==> config.mk <==
export PLATFORM = ihp-sg13g2
export DESIGN_NAME = fetch_unit
export DESIGN_NICKNAME = d
export VERILOG_FILES = /design/src/rtl/fetch_unit.sv
export SDC_FILE = /design/constraint.sdc
export NUM_CORES = 1
export LEC_CHECK = 0
export BUFFER_PORTS_ARGS = -buffer_cell sg13g2_buf_2
export CAP_MARGIN = 15
export CORE_MARGIN = 30
export CORE_UTILIZATION = 45
export CTS_CLUSTER_SIZE = 8
export DETAILED_ROUTE_END_ITERATION = 12
export GPL_TIMING_DRIVEN = 0
export PLACE_DENSITY_LB_ADDON = 0.15
export RECOVER_POWER = 100
export SETUP_SLACK_MARGIN = 0.2
export SKIP_CTS_REPAIR_TIMING = 1
export SYNTH_ARGS = -nofsm -noshare
export SYNTH_HDL_FRONTEND = slang
export SYNTH_SLANG_ARGS = --single-unit
==> constraint.sdc <==
create_clock -name clk -period 3.4 [get_ports clk]
set_input_delay 0.85 -clock clk [delete_from_list [all_inputs] [get_ports clk]]
set_output_delay 0.85 -clock clk [all_outputs]
set_load 0.01 [all_outputs]
==> src/rtl/fetch_unit.sv <==
// -----------------------------------------------------------------------------
// fetch_unit
//
// Instruction fetch stage of the 9-bit CPU. Owns the program counter, drives
// the synchronous instruction ROM (one cycle read latency) and presents one
// 9-bit instruction per cycle to the decoder. Applies lookup-jump, absolute
// jump and PC-relative branch redirects on accept cycles. It halts when the
// done instruction (9'h1FF) is accepted.
//
// Ports:
//   clk          in   1     clock, all state on the rising edge
//   reset        in   1     synchronous active-high reset
//   start        in   1     begin execution at START_PC (from IDLE or HALT)
//   imem_addr    out  PC_W  ROM address (the PC)
//   imem_data    in   9     ROM read data, valid one cycle after imem_addr
//   instr        out  9     instruction to the decoder
//   instr_pc     out  PC_W  address of instr
//   instr_valid  out  1     instr is live
//   stall        in   1     decoder cannot accept instr this cycle
//   jump_en      in   1     absolute redirect to jump_tgt
//   jump_tgt     in   PC_W  absolute target
//   branch_en    in   1     relative redirect by branch_off
//   branch_off   in   8     signed offset relative to instr_pc
//   ljp_en       in   1     lookup redirect
//   ljp_sel      in   2     selects LJn_ADDR
//   cycle_count  out  16    RUN cycle counter (only with FETCH_CYCLE_COUNT_EN)
//   done         out  1     program finished
//
// Optional feature macro: FETCH_CYCLE_COUNT_EN adds the saturating 16-bit
// cycle_count output. Without it the port and counter are absent.
// -----------------------------------------------------------------------------
module fetch_unit #(
    parameter int unsigned     PC_W     = 10,
    parameter logic [PC_W-1:0] START_PC = {PC_W{1'b0}},
    parameter logic [PC_W-1:0] LJ0_ADDR = {PC_W{1'b0}},
    parameter logic [PC_W-1:0] LJ1_ADDR = {PC_W{1'b0}},
    parameter logic [PC_W-1:0] LJ2_ADDR = {PC_W{1'b0}},
    parameter logic [PC_W-1:0] LJ3_ADDR = {PC_W{1'b0}}
) (
    input  logic            clk,
    input  logic            reset,
    input  logic            start,
    output logic [PC_W-1:0] imem_addr,
    input  logic [8:0]      imem_data,
    output logic [8:0]      instr,
    output logic [PC_W-1:0] instr_pc,
    output logic            instr_valid,
    input  logic            stall,
    input  logic            jump_en,
    input  logic [PC_W-1:0] jump_tgt,
    input  logic            branch_en,
    input  logic [7:0]      branch_off,
    input  logic            ljp_en,
    input  logic [1:0]      ljp_sel,
`ifdef FETCH_CYCLE_COUNT_EN
    output logic [15:0]     cycle_count,
`endif
    output logic            done
);

    localparam logic [8:0] DONE_INSTR = 9'h1FF;

    typedef enum logic [1:0] {
        ST_IDLE = 2'd0,
        ST_RUN  = 2'd1,
        ST_HALT = 2'd2
    } state_t;

    state_t          state_q, state_d;
    logic [PC_W-1:0] pc_q, pc_d;
    // A fetch issued last cycle whose data is on imem_data now.
    logic            fetch_vld_q, fetch_vld_d;
    logic [PC_W-1:0] fetch_pc_q, fetch_pc_d;
    // Capture of a stalled instruction; the ROM output moves on underneath it.
    logic            hold_vld_q, hold_vld_d;
    logic [8:0]      hold_instr_q, hold_instr_d;
    logic [PC_W-1:0] hold_pc_q, hold_pc_d;
    logic            done_q, done_d;
`ifdef FETCH_CYCLE_COUNT_EN
    logic [15:0]     cnt_q, cnt_d;
`endif

    logic [8:0]      cur_instr_s;
    logic [PC_W-1:0] cur_pc_s;
    logic            cur_vld_s;
    logic            accept_s;
    logic [PC_W-1:0] pc_inc_s;
    logic [PC_W-1:0] off_ext_s;
    logic [PC_W-1:0] br_tgt_s;
    logic [PC_W-1:0] lj_tgt_s;

    // Presented instruction: the stall capture wins over the live ROM data.
    always_comb begin
        if (hold_vld_q) begin
            cur_instr_s = hold_instr_q;
            cur_pc_s    = hold_pc_q;
            cur_vld_s   = 1'b1;
        end else if (fetch_vld_q) begin
            cur_instr_s = imem_data;
            cur_pc_s    = fetch_pc_q;
            cur_vld_s   = 1'b1;
        end else begin
            cur_instr_s = 9'h000;
            cur_pc_s    = {PC_W{1'b0}};
            cur_vld_s   = 1'b0;
        end
    end

    assign accept_s  = cur_vld_s & ~stall;
    assign pc_inc_s  = pc_q + PC_W'(1'b1);
    // Sign-extend the 8-bit offset to the PC width; the add wraps modulo 2^PC_W.
    assign off_ext_s = PC_W'($signed(branch_off));
    assign br_tgt_s  = cur_pc_s + off_ext_s;

    // Lookup-jump target table.
    always_comb begin
        case (ljp_sel)
            2'd0:    lj_tgt_s = LJ0_ADDR;
            2'd1:    lj_tgt_s = LJ1_ADDR;
            2'd2:    lj_tgt_s = LJ2_ADDR;
            2'd3:    lj_tgt_s = LJ3_ADDR;
            default: lj_tgt_s = LJ0_ADDR;
        endcase
    end

    // Next-state logic: FSM transitions, PC update, fetch tracking, stall capture.
    always_comb begin
        state_d      = state_q;
        pc_d         = pc_q;
        fetch_vld_d  = 1'b0;
        fetch_pc_d   = fetch_pc_q;
        hold_vld_d   = hold_vld_q;
        hold_instr_d = hold_instr_q;
        hold_pc_d    = hold_pc_q;
        done_d       = done_q;
`ifdef FETCH_CYCLE_COUNT_EN
        cnt_d        = cnt_q;
`endif
        case (state_q)
            ST_IDLE, ST_HALT: begin
                if (start) begin
                    state_d    = ST_RUN;
                    pc_d       = START_PC;
                    hold_vld_d = 1'b0;
                    done_d     = 1'b0;
`ifdef FETCH_CYCLE_COUNT_EN
                    // Fetch begins on the start cycle, so it is the first counted cycle.
                    cnt_d      = 16'd1;
`endif
                end else begin
                    state_d = state_q;
                end
            end
            ST_RUN: begin
`ifdef FETCH_CYCLE_COUNT_EN
                if (cnt_q != 16'hFFFF) begin
                    cnt_d = cnt_q + 16'd1;
                end else begin
                    cnt_d = cnt_q;
                end
`endif
                if (accept_s) begin
                    hold_vld_d = 1'b0;
                    if (cur_instr_s == DONE_INSTR) begin
                        // Halting squashes the in-flight fetch and ignores redirects.
                        state_d = ST_HALT;
                        done_d  = 1'b1;
                    end else if (ljp_en) begin
                        pc_d = lj_tgt_s;
                    end else if (jump_en) begin
                        pc_d = jump_tgt;
                    end else if (branch_en) begin
                        pc_d = br_tgt_s;
                    end else begin
                        fetch_vld_d = 1'b1;
                        fetch_pc_d  = pc_q;
                        pc_d        = pc_inc_s;
                    end
                end else if (cur_vld_s) begin
                    // Stalled: freeze the PC and capture what is presented.
                    hold_vld_d   = 1'b1;
                    hold_instr_d = cur_instr_s;
                    hold_pc_d    = cur_pc_s;
                end else begin
                    // Pipe empty (start or post-redirect bubble): issue the PC.
                    fetch_vld_d = 1'b1;
                    fetch_pc_d  = pc_q;
                    pc_d        = pc_inc_s;
                end
            end
            default: begin
                state_d    = ST_IDLE;
                pc_d       = START_PC;
                hold_vld_d = 1'b0;
                done_d     = 1'b0;
            end
        endcase
    end

    // State registers with synchronous reset.
    always_ff @(posedge clk) begin
        if (reset) begin
            state_q      <= ST_IDLE;
            pc_q         <= START_PC;
            fetch_vld_q  <= 1'b0;
            fetch_pc_q   <= {PC_W{1'b0}};
            hold_vld_q   <= 1'b0;
            hold_instr_q <= 9'h000;
            hold_pc_q    <= {PC_W{1'b0}};
            done_q       <= 1'b0;
`ifdef FETCH_CYCLE_COUNT_EN
            cnt_q        <= 16'd0;
`endif
        end else begin
            state_q      <= state_d;
            pc_q         <= pc_d;
            fetch_vld_q  <= fetch_vld_d;
            fetch_pc_q   <= fetch_pc_d;
            hold_vld_q   <= hold_vld_d;
            hold_instr_q <= hold_instr_d;
            hold_pc_q    <= hold_pc_d;
            done_q       <= done_d;
`ifdef FETCH_CYCLE_COUNT_EN
            cnt_q        <= cnt_d;
`endif
        end
    end

    assign imem_addr   = pc_q;
    assign instr       = cur_instr_s;
    assign instr_pc    = cur_pc_s;
    assign instr_valid = cur_vld_s;
    assign done        = done_q;
`ifdef FETCH_CYCLE_COUNT_EN
    assign cycle_count = cnt_q;
`endif

endmodule

==> flow_metrics.env, run 1 <==
export IMPL_layout_nets=608
export IMPL_cp_arrival_ns=2.01
export IMPL_max_slew_margin_pct=85.4
export IMPL_grt_overflow=0
export IMPL_status="complete, no violations"
export IMPL_post_route_insts_no_fill=575
export IMPL_first_global_vias=3341
export IMPL_initial_core_util_pct=46.7
export IMPL_drv_max_cap_violation_count=0
export IMPL_dp_cells=561
export IMPL_p_per_area_nw_per_um2=152
export IMPL_critical_path_max_fanout=8
export IMPL_place_port_buffers=59
export IMPL_path_class_of_the_lowest_slack_min_delay_path="flop to flop"
export IMPL_syn_cell_area_sq_um=5800
export IMPL_ant_nets_after_route=0
export IMPL_number_of_max_slew_violations_in_the_final_report=0
export IMPL_worstMarginPinSlew_ns=0.365
export IMPL_worstPathRequired_ns=2.55
export IMPL_period_share_pct=84.2
export IMPL_clock_sink_count=43
export IMPL_max_freq_ghz=0.349
export IMPL_fin_worst_hold_slack_ns=0.310
export IMPL_finalWirelength_microns=14800
export IMPL_dominantRegCellSynth="dfrbpq_1"
export IMPL_total_routing_usage_reported_by_global_routing_pct=6.56
export IMPL_finalHoldViolations=0
export IMPL_placeableCoreArea_sq_um=12400
export IMPL_yosys_warnings=1
export IMPL_timing_clock_skew_ns=0.00857
export IMPL_dp_final_hpwl_microns=12200
export IMPL_post_synth_num_cell_types=36
export IMPL_cp_start_kind="flop"
export IMPL_drc_errors=0
export IMPL_floorplan_die_height_microns=174
export IMPL_grt_setup_unrepaired="false"
export IMPL_path_clk_slew_ns=0.05
export IMPL_report_final_setup_viol=0
export IMPL_power_total_w=0.00104
export IMPL_tapcell_inserted=0
export IMPL_post_dp_cell_area_sq_um=6790
export IMPL_clock_root_buffer="buf_4"
export IMPL_cts_tree="done"
export IMPL_global_route_wire_length_before_repair_microns=22700
export IMPL_diodes=0
export IMPL_antenna_found_initial=0
export IMPL_clk_insertion_delay_late_ns=0.24
export IMPL_p_leak_nw=361
export IMPL_rows=29
export IMPL_floorplan_die_area_sq_um=30100
export IMPL_cts_buffers_inserted=9
export IMPL_ioPinCount=67
export IMPL_dieWidth_microns=174
export IMPL_design_area_sq_um=6830
export IMPL_timing_final_crit_period_ns=2.86
export IMPL_synthDominantAreaCellType="dfrbpq_1"
export IMPL_filler_cell_count=777
export IMPL_wl_per_cell_microns=25.7
export IMPL_worstSetupPathType="flop to output port"
export IMPL_ys_ff_latch=43
export IMPL_number_of_max_fanout_violations_in_the_final_report=0
export IMPL_gp_congestion=0.506
export IMPL_totalNegativeSetupSlack_ns=0
export IMPL_reg2reg_slack_ns=0.78
export IMPL_drt_vias_per_instance=5.79
export IMPL_synth_top_cells_by_count="64 x nor2_1, 43 x dfrbpq_1, 43 x nand2_1"
export IMPL_synth_top_area_share_pct=36.3
export IMPL_power_ir_vdd_worst_mv=1.74
export IMPL_drt_initial_drc_count=225
export IMPL_mean_syn_cell_area_sq_um=13.2
export IMPL_drt_pre_antenna_iters=4
export IMPL_grt_start_max_net_pins=9
export IMPL_synth_sequential_area_ratio_pct=36.3
export IMPL_top_cells_by_area_in_the_synthesized_netlist="dfrbpq_1 36%, nor2_1 8.0%, a21oi_1 6.6%"
export IMPL_cts_max_level=3
export IMPL_worstSetupEndpointType="output port"
export IMPL_syn_to_final_growth_pct=17.8
export IMPL_vias=3327
export IMPL_post_synth_inst_count=440
export IMPL_cts_path_max_buffers=2
export IMPL_yosys_cell_count_top_type="nor2_1"
export IMPL_final_layout_size_suffix_gt1_share_pct=9.39
[cell families (layout without fill, tap and decap cells)]
logic type	count (synthesis)	after routing	share of synthesized area [%]
buffers and inverters	68	161	9.57
other	1	43	0.125
flip-flops	43	43	36.3
AO/OA/AOI/OAI	118	118	20.5
XOR/XNOR	14	14	3.50
AND/OR/NAND/NOR	191	191	28.5
multiplexers	5	5	1.56
[placed cells by master (no fill, tap or decap), drive strengths merged]
cell           n
a21o           5
a21oi         47
a221oi         5
a22oi         25
and2           7
and3           1
and4           5
buf          126
dfrbpq        43
dlygate4sd2    2
inv           33
mux2           5
nand2         44
nand2b         2
nand3         18
nand3b         6
nand4          4
nor2          65
nor2b          7
nor3          17
nor4           6
o21ai         36
or2            7
or3            2
tiehi         43
xnor2         10
xor2           4
[registers in the layout (all words and copies together) (netlist names)]
register      cells
fetch_pc_q       10
hold_pc_q        10
imem_addr        10
hold_instr_q      9
done              1
fetch_vld_q       1
hold_vld_q        1
state_q           1
[stage by stage]
| stage | setup slack, ns | util (%) |
|---|---|---|
| after global placement | 1.04 | 53.5 |
| after CTS | 0.740 | 55.9 |
| after detailed placement | 1.01 | 54.7 |
| final | 0.536 | 55.0 |
| after global routing | 0.378 | 55.0 |
| after floorplan | 1.36 | - |
[worst paths after layout]
path	startpoint	to	cells after the start
min reg2reg	fetch_pc_q[2]$_SDFFE_PP0P_	fetch_pc_q[2]$_SDFFE_PP0P_	2
max reg2reg	fetch_vld_q$_SDFF_PP0_	imem_addr[7]$_SDFFE_PP0P_	15
min	fetch_pc_q[2]$_SDFFE_PP0P_	fetch_pc_q[2]$_SDFFE_PP0P_	2
max	hold_vld_q$_SDFFE_PP0P_	instr_pc[9]	9
[critical path, cell delays in order, from the launching register on]
cell	delay [ns]
dfrbpq_1	0.17
buf_1	0.19
buf_16	0.13
buf_1	0.18
dlygate4sd2_1	0.27
buf_1	0.17
buf_1	0.13
buf_1	0.18
o21ai_1	0.22
buf_1	0.14
[where the power goes]
part	internal [W]	total (W)	switching [W]
combinational	0.0000417	0.000116	0.0000739
sequential	0.000693	0.000698	0.00000503
clock	0.000102	0.000227	0.000125
[area by class of cell]
class / count / area (sq um) / area share [%]
buffer: 40 / 357 / 5.23
clock buffer: 9 / 131 / 1.91
clock inverter: 5 / 27.2 / 0.398
inverter: 28 / 154 / 2.26
multi-input combinational: 328 / 3120 / 45.6
sequential: 43 / 2110 / 30.8
tie: 43 / 312 / 4.57
timing repair buffer: 79 / 628 / 9.19
[layer usage]
layer   track usage [%]  wire (microns)
Metal4                0             409
Metal5                0              10
Metal3             10.3            6530
Metal2             16.6            7840
(Power assumes the default switching activity.)
==> run 2: changes to the inputs <==
ABC_AREA = 1   (was default)
clock period = 2.5 ns   (was 3.4 ns; I/O delays follow)
==> flow_metrics.env, run 2 <==
export IMPL_max_slew_margin_pct=80.0
export IMPL_drv_max_cap_violation_count=0
export IMPL_global_route_wire_length_before_repair_microns=17400
export IMPL_post_synth_num_cell_types=24
export IMPL_post_synth_inst_count=356
export IMPL_final_common_cell="buf_1"
export IMPL_syn_to_final_growth_pct=23.8
export IMPL_rows=27
export IMPL_grt_setup_unrepaired="false"
export IMPL_cts_buffers_inserted=9
export IMPL_reg2reg_slack_ns=0.28
export IMPL_drt_pre_antenna_iters=4
export IMPL_synth_sequential_area_ratio_pct=43.7
export IMPL_synth_top_cells_by_count="51 x a21oi_1, 51 x o21ai_1, 50 x inv_1"
export IMPL_clock_sink_count=43
export IMPL_first_global_vias=2713
export IMPL_clk_insertion_delay_late_ns=0.23
export IMPL_path_class_of_the_lowest_slack_min_delay_path="flop to flop"
export IMPL_initial_core_util_pct=45.8
export IMPL_gp_congestion=0.492
export IMPL_floorplan_die_area_sq_um=26800
export IMPL_finalWorstSetupSlack_ns=0.278
export IMPL_totalNegativeSetupSlack_ns=0
export IMPL_grt_start_max_net_pins=9
export IMPL_path_clk_slew_ns=0.05
export IMPL_status="complete, no violations"
export IMPL_number_of_max_fanout_violations_in_the_final_report=0
export IMPL_drc_errors=0
export IMPL_worstSetupEndpointType="flop"
export IMPL_power_ir_vdd_worst_mv=2.45
export IMPL_drt_initial_drc_count=139
export IMPL_cp_start_kind="flop"
export IMPL_place_port_buffers=62
export IMPL_drt_vias_per_instance=5.56
export IMPL_finalWirelength_microns=11700
export IMPL_worstMarginPinSlew_ns=0.501
export IMPL_report_final_setup_viol=0
export IMPL_placement_setup_worst_slack_ns=-0.118
export IMPL_finalHoldViolations=0
export IMPL_ant_nets_after_route=0
export IMPL_yosys_warnings=1
export IMPL_synth_top_area_share_pct=43.7
export IMPL_timing_final_crit_period_ns=2.22
export IMPL_clock_power_share_pct=20.4
export IMPL_p_sw_w=0.000298
export IMPL_vias=2758
export IMPL_period_share_pct=88.9
export IMPL_mean_syn_cell_area_sq_um=13.6
export IMPL_p_per_area_nw_per_um2=248
export IMPL_syn_cell_area_sq_um=4830
export IMPL_final_layout_size_suffix_gt1_share_pct=12.5
export IMPL_design_area_sq_um=5970
export IMPL_post_route_insts_no_fill=496
export IMPL_tapcell_inserted=0
export IMPL_timing_clock_skew_ns=0.00807
export IMPL_number_of_max_slew_violations_in_the_final_report=0
export IMPL_synthDominantAreaCellType="dfrbpq_1"
export IMPL_netSwitchingFraction_pct=20.2
export IMPL_dieWidth_microns=164
export IMPL_placeableCoreArea_sq_um=10500
export IMPL_diodes=0
export IMPL_total_routing_usage_reported_by_global_routing_pct=5.81
export IMPL_worstSetupPathType="flop to flop"
export IMPL_layout_cells_most_common_list="60 x buf_1, 55 x inv_1, 51 x o21ai_1, 51 x a21oi_1"
export IMPL_antenna_found_initial=0
export IMPL_dominantRegCellSynth="dfrbpq_1"
export IMPL_dp_final_hpwl_microns=9670
export IMPL_cts_path_max_buffers=2
export IMPL_cts_max_level=3
export IMPL_ioPinCount=67
export IMPL_part_of_the_total_power_dissipated_in_combinational_logic_pct=12.5
export IMPL_cts_tree="done"
export IMPL_max_freq_ghz=0.450
export IMPL_clock_root_buffer="buf_4"
export IMPL_power_total_w=0.00148
export IMPL_grt_overflow=0
export IMPL_wl_per_cell_microns=23.6
export IMPL_ys_ff_latch=43
export IMPL_floorplan_die_height_microns=164
export IMPL_cell_internal_pwr_w=0.00118
export IMPL_dp_cells=474
export IMPL_cp_arrival_ns=2.31
export IMPL_top_cells_by_area_in_the_synthesized_netlist="dfrbpq_1 44%, a21oi_1 9.6%, o21ai_1 9.6%"
export IMPL_share_seq_of_total_power_pct=67.2
export IMPL_p_leak_nw=301
export IMPL_layout_nets=529
export IMPL_post_dp_cell_area_sq_um=5800
export IMPL_worstPathRequired_ns=2.59
export IMPL_critical_path_max_fanout=8
-- run 2: cell count changes in the layout (fill, tap and decap cells not counted), moves of 11 or more --
cell / delta
buf_1: -21
inv_1: +23
nand2_1: -11
nor2_1: -26
nor3_1: -12
o21ai_1: +15
-- run 2: kinds of logic (layout without fill, tap and decap cells) --
kind of cell | after synthesis | in the layout | share of synthesized area (%)
other | 1 | 43 | 0.150
AOI/OAI and AO/OA | 129 | 129 | 26.0
buffers and inverters | 65 | 163 | 8.53
DFF | 43 | 43 | 43.7
xor gates and xnor gates | 15 | 15 | 4.51
and+or+nand+nor | 103 | 103 | 17.2
-- run 2: power groups by stage --
stage	clock network (W)	registers, W	logic [W]
finish	0.000301	0.000995	0.000185
global placement	0	0.00101	0.000176
floorplan	0	0.00101	0.000108
global route	0.000333	0.000997	0.000208
CTS	0.000310	0.000995	0.000186
detailed placement	0	0.00101	0.000185
-- run 2: per-layer routing --
metal / global-route usage [%] / vias to the layer above / wire [microns]
Metal1: - / 1461 / -
Metal2: 14.4 / 1243 / 6110
Metal3: 9.42 / 54 / 5290
Metal4: 0 / 0 / 316
Metal5: 0 / - / 0
-- run 2: critical path: stages (launching register included) --
cell and delay [ns]:
dfrbpq_1 0.19, buf_8 0.07, buf_1 0.19, nor2_2 0.15, buf_2 0.12, buf_2 0.13, a22oi_1 0.12, nor3_2 0.13
nand4_1 0.11, buf_1 0.12, nand2b_1 0.11, nor2_1 0.07, inv_1 0.06, nand2_2 0.07, buf_1 0.11, buf_2 0.14
nor2_1 0.05, a221oi_1 0.13
-- run 2: metrics by stage --
step           hold slack (ns)  utilization (%)
6_report                 0.302             56.7
5_1_grt                  0.326             56.7
4_1_cts                  0.301             56.5
3_5_place_dp             0.288             55.0
3_3_place_gp             0.283             54.1
2_1_floorplan            0.271                -
-- run 2: path summary, 6_finish.rpt --
kind / start / to / cells after the start
hold reg to reg: hold_instr_q[7]$_SDFFE_PP0P_ / hold_instr_q[7]$_SDFFE_PP0P_ / 2
hold / removal: hold_instr_q[7]$_SDFFE_PP0P_ / hold_instr_q[7]$_SDFFE_PP0P_ / 2
setup reg to reg: hold_vld_q$_SDFFE_PP0P_ / imem_addr[6]$_SDFFE_PP0P_ / 17
setup / recovery: hold_vld_q$_SDFFE_PP0P_ / imem_addr[6]$_SDFFE_PP0P_ / 17
-- run 2: final cells by class --
cell class | count | area, sq um
buffer | 14 | 120
clock buffer | 9 | 131
clock inverter | 5 | 27.2
fill | 646 | 4560
inverter | 51 | 290
multi-input combinational | 247 | 2310
sequential | 43 | 2110
tie | 43 | 312
timing repair buffer | 84 | 675
==> run 3: changes to the inputs <==
CORE_UTILIZATION = 40   (was 45)
==> flow_metrics.env, run 3 (synthesis gave the netlist of run 2 again) <==
export IMPL_status="complete, no violations"
export IMPL_report_final_setup_viol=0
export IMPL_design_area_sq_um=5970
export IMPL_r2r_cells=17
export IMPL_cts_buffers_inserted=9
export IMPL_floorplan_die_area_sq_um=28800
export IMPL_dp_cells=474
export IMPL_clk_insertion_delay_late_ns=0.23
export IMPL_cp_top_family="buffers and inverters"
export IMPL_place_port_buffers=62
export IMPL_grt_start_max_net_pins=9
export IMPL_layout_nets=527
export IMPL_first_global_vias=2677
export IMPL_worst_path_max_delay_cell="dfrbpq_1"
export IMPL_clock_root_buffer="buf_4"
export IMPL_drt_initial_drc_count=109
export IMPL_worstSetupEndpointType="flop"
export IMPL_p_per_area_nw_per_um2=249
export IMPL_total_routing_usage_reported_by_global_routing_pct=5.61
export IMPL_final_common_cell="buf_1"
export IMPL_rows=28
export IMPL_cts_path_max_buffers=2
export IMPL_number_of_max_fanout_violations_in_the_final_report=0
export IMPL_cts_max_level=3
export IMPL_critical_path_max_fanout=8
export IMPL_critical_path_reg2reg_startpoint="hold_vld_q$_SDFFE_PP0P_"
export IMPL_worstPathRequired_ns=2.59
export IMPL_finalWirelength_microns=12000
export IMPL_layout_cells_most_common_list="57 x buf_1, 55 x inv_1, 51 x o21ai_1, 51 x a21oi_1"
export IMPL_p_leak_nw=364
export IMPL_wl_per_cell_microns=24.2
export IMPL_global_route_wire_length_before_repair_microns=17800
export IMPL_worstHoldPathCells=2
export IMPL_initial_core_util_pct=41.7
export IMPL_power_total_w=0.00148
export IMPL_max_freq_ghz=0.459
export IMPL_syn_to_final_growth_pct=23.6
export IMPL_whs_endpoint="hold_instr_q[5]$_SDFFE_PP0P_"
export IMPL_period_share_pct=87.2
export IMPL_diodes=0
export IMPL_drt_vias_per_instance=5.42
export IMPL_grt_overflow=0
export IMPL_regToRegEndpoint="imem_addr[6]$_SDFFE_PP0P_"
export IMPL_timing_final_crit_period_ns=2.18
export IMPL_dieWidth_microns=170
export IMPL_cp_arrival_ns=2.27
export IMPL_max_slew_margin_pct=81.5
export IMPL_gp_congestion=0.500
export IMPL_drv_max_cap_violation_count=0
export IMPL_drc_errors=0
export IMPL_timing_clock_skew_ns=0.00554
export IMPL_path_class_of_the_lowest_slack_min_delay_path="flop to flop"
export IMPL_critical_path_n_buffers_inverters=8
export IMPL_worstMarginPinSlew_ns=0.465
export IMPL_fin_worst_hold_slack_ns=0.298
export IMPL_final_layout_size_suffix_gt1_share_pct=13.0
export IMPL_vias=2678
export IMPL_post_route_insts_no_fill=494
export IMPL_reg2reg_slack_ns=0.32
export IMPL_worst_hold_startpoint="hold_instr_q[5]$_SDFFE_PP0P_"
export IMPL_ioPinCount=67
export IMPL_path_clk_slew_ns=0.05
export IMPL_finalHoldViolations=0
export IMPL_power_ir_vdd_worst_mv=2.12
export IMPL_tapcell_inserted=0
export IMPL_grt_setup_unrepaired="false"
export IMPL_ant_nets_after_route=0
export IMPL_cts_tree="done"
export IMPL_filler_cell_count=721
export IMPL_dp_final_hpwl_microns=9930
export IMPL_number_of_max_slew_violations_in_the_final_report=0
export IMPL_placeableCoreArea_sq_um=11600
export IMPL_critPathMaxStageDelay_ns=0.19
export IMPL_antenna_found_initial=0
export IMPL_clock_sink_count=43
export IMPL_drt_pre_antenna_iters=4
export IMPL_floorplan_die_height_microns=170
export IMPL_cp_start_kind="flop"
export IMPL_post_dp_cell_area_sq_um=5800
export IMPL_cp_cell_sequence="buf_8 > buf_2 > nor2_2 > buf_2 > buf_1 > a22oi_1 > nor3_2 > nand4_1 > buf_1 > nand2b_1 > nor2_1 > inv_1 > nand2_2 > buf_2 > buf_2 > nor2_1 > a221oi_1"
export IMPL_crit_path_frequent_cell="buf_2"
export IMPL_worstSetupPathType="flop to flop"
-- run 3: worst max-delay path by stage --
stage | endpoint | startpoint | cells after the start
floorplan | imem_addr[9]$_SDFFE_PP0P_ | branch_off[0] | 19
CTS | imem_addr[6]$_SDFFE_PP0P_ | hold_vld_q$_SDFFE_PP0P_ | 16
global route | imem_addr[6]$_SDFFE_PP0P_ | hold_vld_q$_SDFFE_PP0P_ | 17
global placement | imem_addr[6]$_SDFFE_PP0P_ | imem_data[7] | 13
detailed placement | imem_addr[6]$_SDFFE_PP0P_ | hold_vld_q$_SDFFE_PP0P_ | 16
finish | imem_addr[6]$_SDFFE_PP0P_ | hold_vld_q$_SDFFE_PP0P_ | 17
-- run 3: worst min-delay path, cell delays in order, from the launching register on --
cell and delay, ns:
dfrbpq_1 0.17, inv_1 0.04, a21oi_1 0.05
-- run 3: layer usage --
metal	vias to the layer above	routed length [microns]	global-route usage [%]
Metal5	-	0	0
Metal4	0	364	0.186
Metal3	50	5260	8.72
Metal2	1168	6340	14.2
Metal1	1460	-	-
-- run 3: area by class of cell --
class / count / area [sq um] / area share [%]
tie cells: 43 / 312 / 5.23
clock buffers: 9 / 131 / 2.19
repair buffers: 82 / 660 / 11.1
inverters: 51 / 290 / 4.86
flip-flops and latches: 43 / 2110 / 35.3
multi-input cells: 247 / 2320 / 38.9
clock inverters: 5 / 27.2 / 0.456
plain buffers: 14 / 122 / 2.04
-- run 3: through the flow --
stage | util (%) | setup WS [ns] | TNS (ns)
after global routing | 51.5 | 0.104 | 0
after global placement | 49.2 | 0.400 | 0
after CTS | 51.4 | -0.0996 | -0.163
after floorplan | - | 0.688 | 0
final | 51.5 | 0.321 | 0
after detailed placement | 50.0 | -0.0471 | -0.0509
-- run 3: report_power, final --
group          total, W  internal, W  switching, W
sequential     0.000995     0.000978     0.0000174
clock          0.000305     0.000139      0.000166
combinational  0.000184    0.0000657      0.000118
